`config.mk`:
```
export PLATFORM = asap7
export DESIGN_NAME = mmc1_mapper
export DESIGN_NICKNAME = d
export VERILOG_FILES = /design/src/rtl/mmc1_pkg.sv /design/src/rtl/mmc1_serial_port.sv /design/src/rtl/mmc1_mapper.sv
export SDC_FILE = /design/constraint.sdc
export NUM_CORES = 1
export LEC_CHECK = 0
export BUFFER_PORTS_ARGS = -buffer_cell BUFx2_ASAP7_75t_R
export CORE_UTILIZATION = 30
export CORNER = TC
export CTS_BUF_LIST = BUFx4_ASAP7_75t_R BUFx8_ASAP7_75t_R BUFx16f_ASAP7_75t_R
export DETAILED_ROUTE_END_ITERATION = 10
export PLACE_DENSITY = 0.61
export SYNTH_ARGS = -nofsm -noshare
export SYNTH_HDL_FRONTEND = slang
export SYNTH_SLANG_ARGS = --single-unit
```
`constraint.sdc`:
```
# times in ps, capacitances in fF
create_clock -name clk50 -period 527 [get_ports clk50]
set_input_delay 52.7 -clock clk50 [delete_from_list [all_inputs] [get_ports clk50]]
set_output_delay 52.7 -clock clk50 [all_outputs]
set_load 10 [all_outputs]
```
`src/rtl/mmc1_pkg.sv`:
```
// Shared constants and encodings for the MMC1-style cartridge mapper.
// Register indices follow the CPU address lines A14:A13 of the fifth serial write.
package mmc1_pkg;

  localparam logic [1:0] REG_CONTROL = 2'd0;
  localparam logic [1:0] REG_CHR0    = 2'd1;
  localparam logic [1:0] REG_CHR1    = 2'd2;
  localparam logic [1:0] REG_PRG     = 2'd3;

  typedef enum logic [1:0] {
    MIRROR_ONE_LOW  = 2'd0,
    MIRROR_ONE_HIGH = 2'd1,
    MIRROR_VERT     = 2'd2,
    MIRROR_HORZ     = 2'd3
  } mirror_t;

  typedef enum logic [1:0] {
    PRG_32K_A     = 2'd0,
    PRG_32K_B     = 2'd1,
    PRG_FIX_FIRST = 2'd2,
    PRG_FIX_LAST  = 2'd3
  } prg_mode_t;

  // Bit 4 of the shift register is a marker; it reaches bit 0 after four serial bits.
  localparam logic [4:0] SHIFT_EMPTY = 5'b10000;
  localparam logic [4:0] CONTROL_RST = 5'h0C;

endpackage

```
`src/rtl/mmc1_serial_port.sv`:
```
// Serial register port: synchronises m2, captures CPU writes, and assembles
// five-bit values into the control/CHR/PRG register file.
module mmc1_serial_port
  import mmc1_pkg::*;
(
  input  logic       clk50,
  input  logic       rst,
  input  logic       m2,
  input  logic       cpu_romsel,
  input  logic       cpu_rw,
  input  logic [1:0] reg_sel,
  input  logic [7:0] cpu_d_in,
  output logic [4:0] control,
  output logic [4:0] chr0,
  output logic [4:0] chr1,
  output logic [4:0] prg
);

  logic       m2_q1, m2_s, m2_s_d;
  logic       armed, wr_last;
  logic [7:0] wdata;
  logic [1:0] wsel;
  logic [4:0] shift;
  logic [4:0] value;
  logic       fall;

  assign fall  = m2_s_d & ~m2_s;
  assign value = {wdata[0], shift[4:1]};

  always_ff @(posedge clk50) begin
    if (rst) begin
      m2_q1   <= 1'b0;
      m2_s    <= 1'b0;
      m2_s_d  <= 1'b0;
      armed   <= 1'b0;
      wr_last <= 1'b0;
      wdata   <= '0;
      wsel    <= '0;
      shift   <= SHIFT_EMPTY;
      control <= CONTROL_RST;
      chr0    <= '0;
      chr1    <= '0;
      prg     <= '0;
    end else begin
      m2_q1  <= m2;
      m2_s   <= m2_q1;
      m2_s_d <= m2_s;

      // Keep copying while m2 is high so the value latched is the last one before the fall.
      if (fall) begin
        armed   <= 1'b0;
        wr_last <= armed;
      end else if (m2_s && !cpu_romsel && !cpu_rw) begin
        armed <= 1'b1;
        wdata <= cpu_d_in;
        wsel  <= reg_sel;
      end

      // A write directly following another write (RMW dummy write) is dropped.
      if (fall && armed && !wr_last) begin
        if (wdata[7]) begin
          shift        <= SHIFT_EMPTY;
          control[3:2] <= 2'b11;
        end else if (!shift[0]) begin
          shift <= value;
        end else begin
          shift <= SHIFT_EMPTY;
          unique case (wsel)
            REG_CONTROL: control <= value;
            REG_CHR0:    chr0    <= value;
            REG_CHR1:    chr1    <= value;
            REG_PRG:     prg     <= value;
          endcase
        end
      end
    end
  end

endmodule

```
`src/rtl/mmc1_mapper.sv`:
```
// MMC1-style bank-switching mapper: serial register port plus combinational
// PRG/CHR bank remap, nametable mirroring and work-RAM gating.
module mmc1_mapper
  import mmc1_pkg::*;
#(
  parameter int PRG_BANK_BITS = 4,
  parameter int CHR_BANK_BITS = 5
) (
  input  logic        clk50,
  input  logic        rst,
  input  logic        m2,
  input  logic [14:0] cpu_a,
  input  logic        cpu_romsel,
  input  logic        cpu_rw,
  input  logic [7:0]  cpu_d_in,
  input  logic [13:0] ppu_a,
  output logic [22:0] prg_a,
  output logic        prg_ce,
  output logic        prg_oe,
  output logic [22:0] chr_a,
  output logic        chr_ce,
  output logic        chr_oe,
  output logic        ppu_ciram_ce,
  output logic        ppu_ciram_a10,
  output logic        sram_ce,
  output logic        sram_oe,
  output logic        sram_we,
  output logic        cpu_dir
);

  localparam logic [3:0] PRG_MASK = 4'((1 << PRG_BANK_BITS) - 1);
  localparam logic [4:0] CHR_MASK = 5'((1 << CHR_BANK_BITS) - 1);

  logic [4:0] control, chr0, chr1, prg;
  logic [3:0] prg_bank;
  logic [4:0] chr_bank;
  logic       sram_act;
  prg_mode_t  prg_mode;
  mirror_t    mirror;

  mmc1_serial_port u_port (
    .clk50      (clk50),
    .rst        (rst),
    .m2         (m2),
    .cpu_romsel (cpu_romsel),
    .cpu_rw     (cpu_rw),
    .reg_sel    (cpu_a[14:13]),
    .cpu_d_in   (cpu_d_in),
    .control    (control),
    .chr0       (chr0),
    .chr1       (chr1),
    .prg        (prg)
  );

  assign prg_mode = prg_mode_t'(control[3:2]);
  assign mirror   = mirror_t'(control[1:0]);

  always_comb begin
    prg_bank = '0;
    case (prg_mode)
      PRG_32K_A, PRG_32K_B: prg_bank = {prg[3:1], cpu_a[14]};
      PRG_FIX_FIRST:        prg_bank = cpu_a[14] ? prg[3:0] : 4'h0;
      PRG_FIX_LAST:         prg_bank = cpu_a[14] ? 4'hF : prg[3:0];
    endcase
  end

  always_comb begin
    chr_bank = control[4] ? (ppu_a[12] ? chr1 : chr0) : {chr0[4:1], ppu_a[12]};
  end

  always_comb begin
    ppu_ciram_a10 = 1'b0;
    case (mirror)
      MIRROR_ONE_LOW:  ppu_ciram_a10 = 1'b0;
      MIRROR_ONE_HIGH: ppu_ciram_a10 = 1'b1;
      MIRROR_VERT:     ppu_ciram_a10 = ppu_a[10];
      MIRROR_HORZ:     ppu_ciram_a10 = ppu_a[11];
    endcase
  end

  assign prg_a  = {5'b0, prg_bank & PRG_MASK, cpu_a[13:0]};
  assign prg_ce = cpu_rw ? cpu_romsel : 1'b1;
  assign prg_oe = prg_ce;

  assign chr_a  = {6'b0, chr_bank & CHR_MASK, ppu_a[11:0]};
  assign chr_ce = ppu_a[13];
  assign chr_oe = ppu_a[13];
  assign ppu_ciram_ce = ~ppu_a[13];

  // Work RAM at $6000-$7FFF, disabled by PRG register bit 4.
  assign sram_act = cpu_romsel & (cpu_a[14:13] == 2'b11) & m2 & ~prg[4];
  assign sram_ce  = ~sram_act;
  assign sram_we  = cpu_rw | sram_ce;
  assign sram_oe  = ~cpu_rw | sram_ce;
  assign cpu_dir  = ~cpu_romsel | sram_act;

endmodule

```
Word-level counts from Yosys, hierarchy flattened
Index checks and enable logic that the tools add are counted.
{"block": "op_classes", "n_mux": 12, "n_eq_ne": 10, "reduce_logical": 20, "bitwise": 15}
{"operator": "two-way mux 5 bit", "n": 4}
{"operator": "two-way mux 4 bit", "n": 4}
{"operator": "AND reduction 4 bit", "n": 4}
{"operator": "equality test 2 bit, second input constant", "n": 7}
{"operator": "one-hot mux 4 bit (3 select lines)", "n": 1}
{"operator": "NOT 1 bit", "n": 8}
{"operator": "equality test 2 x 1 -> 1 bit, second input constant", "n": 3}
{"operator": "zero test 2 bit", "n": 3}
{"operator": "AND 1 bit", "n": 4}
{"operator": "logical AND 1 bit", "n": 4}
{"operator": "one-hot mux 1 bit (4 select lines)", "n": 1}
{"operator": "nonzero test 2 bit", "n": 2}
{"operator": "OR reduction 2 bit", "n": 2}
{"operator": "zero test 1 bit", "n": 3}
{"operator": "OR 1 bit", "n": 3}
{"operator": "AND reduction 3 bit", "n": 1}
{"operator": "two-way mux 2 bit", "n": 1}
{"operator": "AND reduction 2 bit", "n": 1}
{"operator": "two-way mux 1 bit", "n": 1}
{"block": "totals", "inputBits": 42, "out_inout_bits": 56, "word_cells": 70, "ff_bits": 40}

Logic depth before layout (Yosys ltp)
Gate-level depths: netlist of run 1.
{"block": "depth", "ltp_word": 6, "depth_mapped": 6, "depth_no_buf": 4}

Modules after synthesis
A second synthesis of run 1 with hierarchy kept.
{"block": "unflattened", "cells_unflattened": 247, "area_unflattened_um2": 28.241}
{"mod": "mmc1_serial_port", "seq_area_each_um2": 9.914, "instances": 1, "cells_per_inst": 167, "area_each_um2": 21.637}
{"mod": "mmc1_mapper", "seq_area_each_um2": 0.000, "instances": 1, "cells_per_inst": 80, "area_each_um2": 6.605}

Worst setup path after synthesis of run 1
OpenSTA, ideal clock, no wires.
{"block": "synth_path", "kind": "input to output", "from": "input cpu_romsel", "to": "output sram_oe", "path_buffers": 0, "arrival_time_ps": 184.6, "path_stages": 3, "t_required_ps": 474.3, "path_slack_ps": 289.7, "cell_sequence": "AND4x1 > NAND2x1 > OR2x2"}
{"block": "synth_via", "elab_chain_cells": 5}
{"element": "start: declaration", "line_no": "mmc1_mapper.sv:13", "source": "input logic cpu_romsel,"}
{"element": "AND 1 bit (3 in a row)", "line_no": "mmc1_mapper.sv:91", "source": "assign sram_act = cpu_romsel & (cpu_a[14:13] == 2'b11) & m2 & ~prg[4];"}
{"element": "NOT 1 bit", "line_no": "mmc1_mapper.sv:92", "source": "assign sram_ce = ~sram_act;"}
{"element": "named net sram_ce", "line_no": "mmc1_mapper.sv:25", "source": "output logic sram_ce,"}
{"element": "OR 1 bit", "line_no": "mmc1_mapper.sv:94", "source": "assign sram_oe = ~cpu_rw | sram_ce;"}
{"element": "end: declaration", "line_no": "mmc1_mapper.sv:26", "source": "output logic sram_oe,"}
The timed path passes the listed nets, and every way through them passes these cells.

Worst setup path after layout of run 1
{"block": "layout_path", "from": "register u_port.m2_s", "to": "register u_port.chr0[1]"}
{"block": "layout_via", "elab_chain_cells": 5}
{"element": "start: declaration", "line_no": "mmc1_serial_port.sv:19", "source": "logic m2_q1, m2_s, m2_s_d;"}
{"element": "start signal: assignment", "line_no": "mmc1_serial_port.sv:46", "source": "m2_s <= m2_q1;"}
{"element": "NOT 1 bit", "line_no": "mmc1_serial_port.sv:27", "source": "assign fall = m2_s_d & ~m2_s;"}
{"element": "AND 1 bit", "line_no": "mmc1_serial_port.sv:27"}
{"element": "logical AND 1 bit (2 in a row)", "line_no": "mmc1_serial_port.sv:60", "source": "if (fall && armed && !wr_last) begin"}
{"element": "AND reduction 4 bit (no line)"}
{"element": "end signal: assignment", "line_no": "mmc1_serial_port.sv:70", "source": "REG_CHR0: chr0 <= value;"}
{"element": "end: declaration", "line_no": "mmc1_serial_port.sv:14", "source": "output logic [4:0] chr0,"}
No other way between the ends.
A chain may end at the register's enable or synchronous reset.

==> impl_metrics.toml, run 1 <==
[worst_setup_path]
cp.depth = 4
crit_buf_inv = 1
r2r-start = "u_port.m2_s$_SDFF_PP0_"
rr_endpoint = "u_port.chr0[1]$_SDFFE_PP0P_"
r2r_cells = 4
critPathMaxFanout = 18
critPathSlowestCell = "AND4x1"
path_delay_family = "simple AND/OR/NAND/NOR gates"
worst_path_largest_cell_delay_ps = 103
crit_chain = "AND4x1 > BUFx3 > AND3x1 > OA21x2"
arrival_ps = 349
endpoint_kind = "flop"
crit_type = "reg2reg"
start_kind = "flop"
ff2ff_setup_slack_ps = 221
crit_required_ps = 570

[yosys]
synth_cells = 238
syn_avg_cell_area_sq_um = 0.1183
yosysTopAreaCell = "DFFHQNx1"
synth.area.top_cells = "DFFHQNx1, BUFx2, OA21x2"
synth.distinct_cells = 27
ys_seq_area_frac = 0.3521
synth_top_cell_area_share = 0.3521
ys_ff_latch = 34
synth_warnings = 1
synth.cell_area_sq_um = 28.15

[cts]
cts_root_buf = "BUFx4"
clock_latency_ps = 55
numCtsBuffers = 5
cts_tree = "done"
cts_resized = 0
htreeDepth = 2
clk_path_buf_depth = 2
hold_buffers = 0
clkSlewWorstSetupHoldPaths_ps = 20
clock-sinks = 34
cts_setup_buffers = 0

[timing]
maxSlewViolCount = 0
rsz0062_at_grt = "false"
setup_ws_ps = 221.1
final_hold_viol_count = 0
tightest_slew_ps = 168.7
setup_tns_ps = 0
slew_headroom = 0.4728
fin_crit_ps = 305.9
clock_skew_ps = 3.924
setup_viol = 0
fin_crit_sh = 0.5805
max_freq_mhz = 3269

[worst_hold_path]
holdPathEnd = "u_port.m2_q1$_SDFF_PP0_"
hold_path.startpoint = "m2"
hp-class = "in2reg"
hold_path_depth = 2

[power]
p_leak_uw = 0.02653
powerDensity_nw_per_um2 = 5074
irDropWorstVdd_mv = 1.025

[status]
outcome = "finished clean"

[layout]
final_cell_area_sq_um = 29.79
drive_gt1_frac = 0.3556
area_growth_pct = 5.800
mostFrequentLayoutCells = "BUFx2, DFFHQNx1, INVx1"
fillCellCount = 455
antenna_cells = 0
stdcell_count = 309
fin_nets = 280

[flow_run]
cap_violations = 0

[floorplan]
fp.dieW_um = 11.69
pin_count = 98
die_area_sq_um = 136.6
die_h_um = 11.69
rows = 35
design.core.area_sq_um = 90.83
start_util = 0.3100

[detailed_routing]
dr_wl_m3_um = 203
drt_iter0_drc = 37
drt_wl_total_um = 479
wl_per_cell_um = 1.550
vias = 1830
wl_m4_um = 48
drt.antenna.violating_nets = 0
first_pass_iters = 2
routedLengthm2_um = 197
vias_per_cell = 5.922
drc_errors = 0

[place]
dpl.cell_count = 301
dp_hpwl_um = 364.9
dp_slack_ps = 218.3
portBuffers = 34
dpl_cell_area_sq_um = 28.94
place.gp.congestion = 0.5387

[global_route]
grt_pass1_vias = 1705
grt_max_degree = 26
grt.overflow.total = 0
grt.total_usage = 0.04364
grt_pass1_wl_um = 771
report_power, final:
group / internal (uW) / switching [uW] / total (uW)
clock network: 27.2 / 25.2 / 52.4
logic: 4.64 / 16.6 / 21.2
registers: 76.7 / 0.832 / 77.5
total: 109 / 42.5 / 151
cells by family (layout without fill, tap and decap cells):
logic type | count (synthesis) | count (layout) | synth area share
buffers and inverters | 80 | 71 | 0.1958
AOI/OAI and AO/OA | 63 | 63 | 0.2501
and+or+nand+nor | 60 | 60 | 0.2004
DFF | 34 | 34 | 0.3521
other | 1 | 11 | 0.001554
registers in the layout, indices dropped and copies added (netlist names), 2 cells and up:
signal          cells
u_port.chr0         5
u_port.chr1         5
u_port.control      5
u_port.prg          5
u_port.shift        5
u_port.wdata        2
u_port.wsel         2
final cells by class:
| cell class | count | area, sq um | share of cell area |
|---|---|---|---|
| clock inverter | 1 | 0.05832 | 0.001958 |
| clock buffer | 7 | 0.7873 | 0.02643 |
| inverter | 28 | 1.254 | 0.04210 |
| timing repair buffer | 35 | 2.566 | 0.08615 |
| tie | 11 | 0.4811 | 0.01615 |
| tap | 70 | 2.041 | 0.06853 |
| multi-input combinational | 123 | 12.68 | 0.4258 |
| sequential | 34 | 9.914 | 0.3328 |
synth_stat cells:
cell type	instances
NAND2x1	16
AND4x1	12
AOI21x1	5
BUFx12f	1
OR3x1	4
NOR2x1	5
BUFx2	45
NAND3x1	1
OAI22x1	2
TIELOx1	1
AND2x2	6
BUFx3	2
BUFx6f	3
DFFHQNx1	34
OA211x2	12
AOI211x1	5
BUFx4	1
OA21x2	16
OR4x2	1
INVx2	2
AO21x1	16
AO221x2	1
NAND2x2	2
INVx1	26
AND3x1	11
OAI21x1	6
OR2x2	2
per-layer routing:
layer / up-vias / track usage / part of all wire
M1: 747 / - / -
M2: 924 / 0.09497 / 0.41
M3: 100 / 0.07627 / 0.42
M4: 51 / 0.02306 / 0.10
M5: 8 / 0.02051 / 0.058
M6: 0 / 0.001859 / 0
M7: - / 0 / 0
how the worst max path moves through the flow:
| stage | startpoint | endpoint | slack, ps |
|---|---|---|---|
| 2_1_floorplan | cpu_romsel | sram_oe | 290 |
| 3_3_place_gp | u_port.m2_s$_SDFF_PP0_ | u_port.chr0[0]$_SDFFE_PP0P_ | 220 |
| 3_5_place_dp | u_port.m2_s$_SDFF_PP0_ | u_port.chr0[1]$_SDFFE_PP0P_ | 218 |
| 4_1_cts | u_port.m2_s$_SDFF_PP0_ | u_port.chr0[1]$_SDFFE_PP0P_ | 221 |
| 5_1_grt | u_port.m2_s$_SDFF_PP0_ | u_port.chr0[0]$_SDFFE_PP0P_ | 212 |
| 6_report | u_port.m2_s$_SDFF_PP0_ | u_port.chr0[1]$_SDFFE_PP0P_ | 221 |
per-stage QoR:
stage / util / power [uW] / hold slack, ps
6_report: 0.3279 / 151.1 / 18.30
5_1_grt: 0.3279 / 154.9 / 15.79
4_1_cts: 0.3279 / 152.1 / 17.68
3_5_place_dp: 0.3186 / 101.9 / 49.12
3_3_place_gp: 0.3186 / 101.8 / 49.19
2_1_floorplan: - / 112.8 / 48.59
(Power assumes the default switching activity.)
==> run 2: changes to the inputs <==
--- a/config.mk
+++ b/config.mk
@@ -5,12 +5,13 @@
 export SDC_FILE = /design/constraint.sdc
 export NUM_CORES = 1
 export LEC_CHECK = 0
+export ABC_AREA = 1
 export BUFFER_PORTS_ARGS = -buffer_cell BUFx2_ASAP7_75t_R
 export CORE_UTILIZATION = 30
 export CORNER = TC
 export CTS_BUF_LIST = BUFx4_ASAP7_75t_R BUFx8_ASAP7_75t_R BUFx16f_ASAP7_75t_R
 export DETAILED_ROUTE_END_ITERATION = 10
-export PLACE_DENSITY = 0.61
+export PLACE_DENSITY = 0.6
 export SYNTH_ARGS = -nofsm -noshare
 export SYNTH_HDL_FRONTEND = slang
 export SYNTH_SLANG_ARGS = --single-unit
==> constraint.sdc (replaced) <==
# times in ps, capacitances in fF
create_clock -name clk50 -period 290 [get_ports clk50]
set_input_delay 29 -clock clk50 [delete_from_list [all_inputs] [get_ports clk50]]
set_output_delay 29 -clock clk50 [all_outputs]
set_load 10 [all_outputs]
==> run 2 against run 1 <==
- non-clock buffer count up 7
- final cell count increased by 12%
- synthesized area up 9.2%
- first-iteration DRC count decreased by 57%
- global-route usage fell by 0.14 points
- utilization increased by 0.85 points
- worst setup slack got worse by 210 ps
- synthesized cell count increased by 10%
- register-to-register slack got worse by 180 ps
- sequential share of layout area is 3.9 points lower
- total power is 99% higher
- clock skew is 0.72 ps lower
- critical endpoint is now chr_a[15]
- largest cell class unchanged
- largest power group unchanged
==> impl_metrics.toml, run 2 <==
[yosys]
synth_top_cell_area_share = 0.3226
ys_async_sr_fraction = 0
synth_warnings = 1
yosysTopAreaCell = "DFFHQNx1"
ys_ff_latch = 34
synth_cells = 262
syn_avg_cell_area_sq_um = 0.1173
synth.cell_area_sq_um = 30.74
ys_seq_area_frac = 0.3226
synth.area.top_cells = "DFFHQNx1, BUFx2, AOI21x1"
synthMostInstantiatedCell = "BUFx2"
ys_top_cells_by_count = "BUFx2, INVx1, DFFHQNx1"
synth_flop_cell = "DFFHQNx1"
synth.distinct_cells = 23

[layout]
drive_gt1_frac = 0.2684
stdcell_count = 346
layout_commonest_cell = "BUFx2"
area_growth_pct = 9.818
fin_nets = 313
mostFrequentLayoutCells = "BUFx2, INVx1, DFFHQNx1, AOI21x1, OAI21x1"
antenna_cells = 0

[floorplan]
die_area_sq_um = 146.9
rows = 37
fp.dieW_um = 12.12
start_util = 0.3063
design.core.area_sq_um = 100.3
pin_count = 98
die_h_um = 12.12

[power]
powerDensity_nw_per_um2 = 8906
irDropWorstVdd_mv = 2.908
p_leak_uw = 0.02845

[cts]
clock_latency_ps = 55
cts_resized = 0
clock-sinks = 34
cts_tree = "done"
numCtsBuffers = 5
cts_root_buf = "BUFx4"
htreeDepth = 2
clkSlewWorstSetupHoldPaths_ps = 22
clk_path_buf_depth = 2

[detailed_routing]
first_pass_iters = 2
drt.antenna.violating_nets = 0
drt_wl_total_um = 495
drc_errors = 0
drt_iter0_drc = 16
vias = 1927
vias_per_cell = 5.569
wl_per_cell_um = 1.431

[timing]
maxSlewViolCount = 0
setup_viol = 0
fin_crit_ps = 275.7
rsz0062_at_grt = "false"
clock_skew_ps = 3.208
slew_headroom = 0.6001
final_hold_viol_count = 0
max_freq_mhz = 3627
fin_crit_sh = 0.9507
setup_tns_ps = 0
tightest_slew_ps = 128.0

[worst_setup_path]
crit_required_ps = 261
start_kind = "flop"
crit_type = "reg2out"
arrival_ps = 247
endpoint_kind = "primary output"
critPathMaxFanout = 9

[global_route]
top_usage_layer = "M2"
grt_pass1_wl_um = 806
use_m2 = 0.09983
grt.total_usage = 0.04221
grt.overflow.total = 0
grt_pass1_vias = 1824
m4_usage = 0.02016
use_m3 = 0.06958
grt_max_degree = 22

[status]
outcome = "finished clean"

[flow_run]
cap_violations = 0

[place]
dp_hpwl_um = 396
portBuffers = 34
dpl.cell_count = 334
place.gp.congestion = 0.5184

[worst_hold_path]
hp-class = "in2reg"
-- run 2: changes by cell type after synthesis, moves of 11 or more --
cell and change:
AOI21x1 +20, NAND3x1 +17, OAI21x1 +17, AND4x1 -12, INVx1 +11
-- run 2: worst max-delay path: stages (launching register included) --
cell,delay (ps)
DFFHQNx1,63
NOR2x1,47
NOR2x1,19
AO21x1,25
BUFx2,36
-- run 2: cells by family after synthesis --
kind of cell | share of synthesized area
buf+inv | 0.1864
compound gates | 0.2552
flops | 0.3226
simple gates | 0.2343
other cells | 0.001423
-- run 2: power by group --
part / total (uW) / switching (uW) / internal [uW]
Clock: 116 / 48.9 / 66.7
Combinational: 44.6 / 34.7 / 9.86
Sequential: 140 / 1.19 / 139
-- run 2: final timing paths --
check / depth (start not counted) / endpoint / from / slack [ps]
max: 4 / chr_a[15] / u_port.control[4]$_SDFFE_PP0P_ / 14
min: 3 / u_port.wsel[1]$_SDFFE_PP0P_ / cpu_a[14] / 3
max reg2reg: 5 / u_port.prg[0]$_SDFFE_PP0P_ / u_port.m2_s$_SDFF_PP0_ / 46
min reg2reg: 1 / u_port.m2_s$_SDFF_PP0_ / u_port.m2_q1$_SDFF_PP0_ / 49
-- run 2: final cells by class --
type,instances,area [sq um]
clock buffers,7,1.006
clock inverters,1,0.05832
fillers,481,66.59
inverters,43,1.968
multi-input cells,134,15.05
flip-flops and latches,34,9.914
well taps,74,2.158
tie cells,11,0.4811
repair buffers,42,3.120
-- run 2: timing repair --
action | CTS | global route
setup endpoints to repair | 0 | 0
hold buffers | 4 | 0
endpoints found under the hold margin | 4 | 0
setup buffers | 0 | 0
-- run 2: per-layer routing --
metal	up-vias	routed length, um
M7	-	0
M6	0	1
M5	6	30
M4	62	54
M3	93	197
M2	967	212
M1	799	-
-- run 2: metrics by stage --
stage / power [uW] / utilization / instance area (sq um) / hold WS, ps / worst slack [ps]
floorplan: 208.8 / - / 31.17 / 33.60 / 45.94
global placement: 190.1 / 0.3229 / 32.40 / 49.39 / 48.25
detailed placement: 190.2 / 0.3229 / 32.40 / 49.20 / 47.53
CTS: 303.3 / 0.3364 / 33.75 / 2.613 / 10.16
global route: 308.6 / 0.3364 / 33.75 / 2.474 / 0.7166
finish: 300.6 / 0.3364 / 33.75 / 2.638 / 14.31
==> run 3: changes to the inputs <==
--- a/config.mk
+++ b/config.mk
@@ -6,12 +6,16 @@
 export NUM_CORES = 1
 export LEC_CHECK = 0
 export ABC_AREA = 1
+export ABC_CLOCK_PERIOD_IN_PS = 290
 export BUFFER_PORTS_ARGS = -buffer_cell BUFx2_ASAP7_75t_R
+export CELL_PAD_IN_SITES_DETAIL_PLACEMENT = 0
+export CELL_PAD_IN_SITES_GLOBAL_PLACEMENT = 1
 export CORE_UTILIZATION = 30
 export CORNER = TC
 export CTS_BUF_LIST = BUFx4_ASAP7_75t_R BUFx8_ASAP7_75t_R BUFx16f_ASAP7_75t_R
 export DETAILED_ROUTE_END_ITERATION = 10
-export PLACE_DENSITY = 0.6
+export MAX_ROUTING_LAYER = M5
+export PLACE_DENSITY = 0.74
 export SYNTH_ARGS = -nofsm -noshare
 export SYNTH_HDL_FRONTEND = slang
 export SYNTH_SLANG_ARGS = --single-unit
==> run 3 against run 2 <==
- largest power group unchanged
- worst setup slack improved by 2.4 ps
- via count shrank 1.1%
- critical endpoint unchanged
- utilization down 0.38 points
- critical path depth unchanged
- highest routed layer is now M5
- final area down 1.1%
- combinational power about the same
- count of clock-buffer cells in the layout down 1
- fmax increased by 0.89%
==> impl_metrics.toml, run 3 (synthesis gave the netlist of run 2 again) <==
[layout]
final_cell_area_sq_um = 33.37
mostFrequentLayoutCells = "BUFx2, INVx1, DFFHQNx1, AOI21x1, OAI21x1"
area_growth_pct = 8.585
layout_commonest_cell = "BUFx2"
antenna_cells = 0
drive_gt1_frac = 0.2630
fin_nets = 313

[detailed_routing]
drt_wl_total_um = 509
drt.antenna.violating_nets = 0
wl_per_cell_um = 1.480
vias = 1906
drc_errors = 0
first_pass_iters = 3
drt_iter0_drc = 13
vias_per_cell = 5.541

[status]
outcome = "finished clean"

[power]
powerDensity_nw_per_um2 = 8128
p_leak_uw = 0.02789
irDropWorstVdd_mv = 2.030

[cts]
clk_path_buf_depth = 2
cts_resized = 0
clock-sinks = 34
htreeDepth = 2
cts_tree = "done"
clock_latency_ps = 54
clkSlewWorstSetupHoldPaths_ps = 20
numCtsBuffers = 5
cts_root_buf = "BUFx4"
cts_setup_buffers = 0
hold_buffers = 4

[place]
portBuffers = 34
dpl_cell_area_sq_um = 32.40
place.gp.congestion = 0.5652
dp_hpwl_um = 409.7

[flow_run]
cap_violations = 0

[global_route]
use_m3 = 0.07678
grt_pass1_vias = 1783
grt_pass1_wl_um = 826
grt.total_usage = 0.05640
use_m2 = 0.09581
grt_max_degree = 22
grt.overflow.total = 0
m4_usage = 0.02231
top_usage_layer = "M2"

[worst_setup_path]
crit_type = "reg2out"
start_kind = "flop"
crit_chain = "NOR2x1 > NOR2x1 > AO21x1 > BUFx2"
endpoint_kind = "primary output"
worst_path_largest_cell_delay_ps = 62
worst_path_most_repeated_cell = "NOR2x1"
arrival_ps = 244
critPathMaxFanout = 9
crit_required_ps = 261
critPathSlowestCell = "DFFHQNx1"

[worst_hold_path]
hp-class = "in2reg"

[timing]
tightest_slew_ps = 126.9
rsz0062_at_grt = "false"
fin_crit_sh = 0.9422
clock_skew_ps = 2.372
final_hold_viol_count = 0
fin_crit_ps = 273.2
setup_tns_ps = 0
slew_headroom = 0.6033
setup_viol = 0
max_freq_mhz = 3660
maxSlewViolCount = 0

[floorplan]
die_area_sq_um = 146.9
start_util = 0.3063
die_h_um = 12.12
fp.dieW_um = 12.12
rows = 37
design.core.area_sq_um = 100.3
pin_count = 98
## run 3: cell count changes in the layout (fill, tap and decap cells not counted)
cell     previous run  this run
BUFx16f             1         0
INVx2               7         6
## run 3: cell type report
class / instances / area (sq um)
clock buffer: 6 / 0.6853
fill: 476 / 66.97
inverter: 43 / 1.968
multi-input combinational: 134 / 15.05
sequential: 34 / 9.914
tap: 74 / 2.158
tie: 11 / 0.4811
timing repair buffer: 42 / 3.120
## run 3: through the flow
stage | utilization | instances | setup WS, ps | total power [uW] | hold WS, ps
after global placement | 0.3229 | 334 | 48.15 | 190.1 | 49.36
final | 0.3326 | 344 | 16.75 | 271.2 | 7.539
after detailed placement | 0.3229 | 334 | 46.54 | 190.2 | 50.74
after floorplan | - | 272 | 45.94 | 208.8 | 33.60
after global routing | 0.3326 | 344 | 3.760 | 278.3 | 8.855
after CTS | 0.3326 | 344 | 11.94 | 273.2 | 8.166
## run 3: layer usage
metal	up-vias	wire (um)
M1	797	-
M2	965	205
M3	82	222
M4	62	51
M5	0	29
M6	0	0
M7	-	0
## run 3: critical path, delay by kind of cell, from the launching register on
family	cells	cell delay [ps]
buffers and inverters	1	36
flip-flops	1	62
AND/OR/NAND/NOR	2	66
AO/OA/AOI/OAI	1	25
## run 3: worst paths after layout
path / start / end / slack (ps) / cells after the start
setup / recovery: u_port.control[4]$_SDFFE_PP0P_ / chr_a[15] / 17 / 4
hold / removal: cpu_a[14] / u_port.wsel[1]$_SDFFE_PP0P_ / 8 / 3
setup reg to reg: u_port.m2_s$_SDFF_PP0_ / u_port.control[0]$_SDFFE_PP0P_ / 48 / 5
hold reg to reg: u_port.m2_q1$_SDFF_PP0_ / u_port.m2_s$_SDFF_PP0_ / 50 / 1
## run 3: power breakdown
part	switching, uW	leakage, uW	total (uW)	internal, uW
combinational	34.7	0.0196	44.6	9.86
clock	43.2	0.000836	86.0	42.8
sequential	1.20	0.00744	141	139
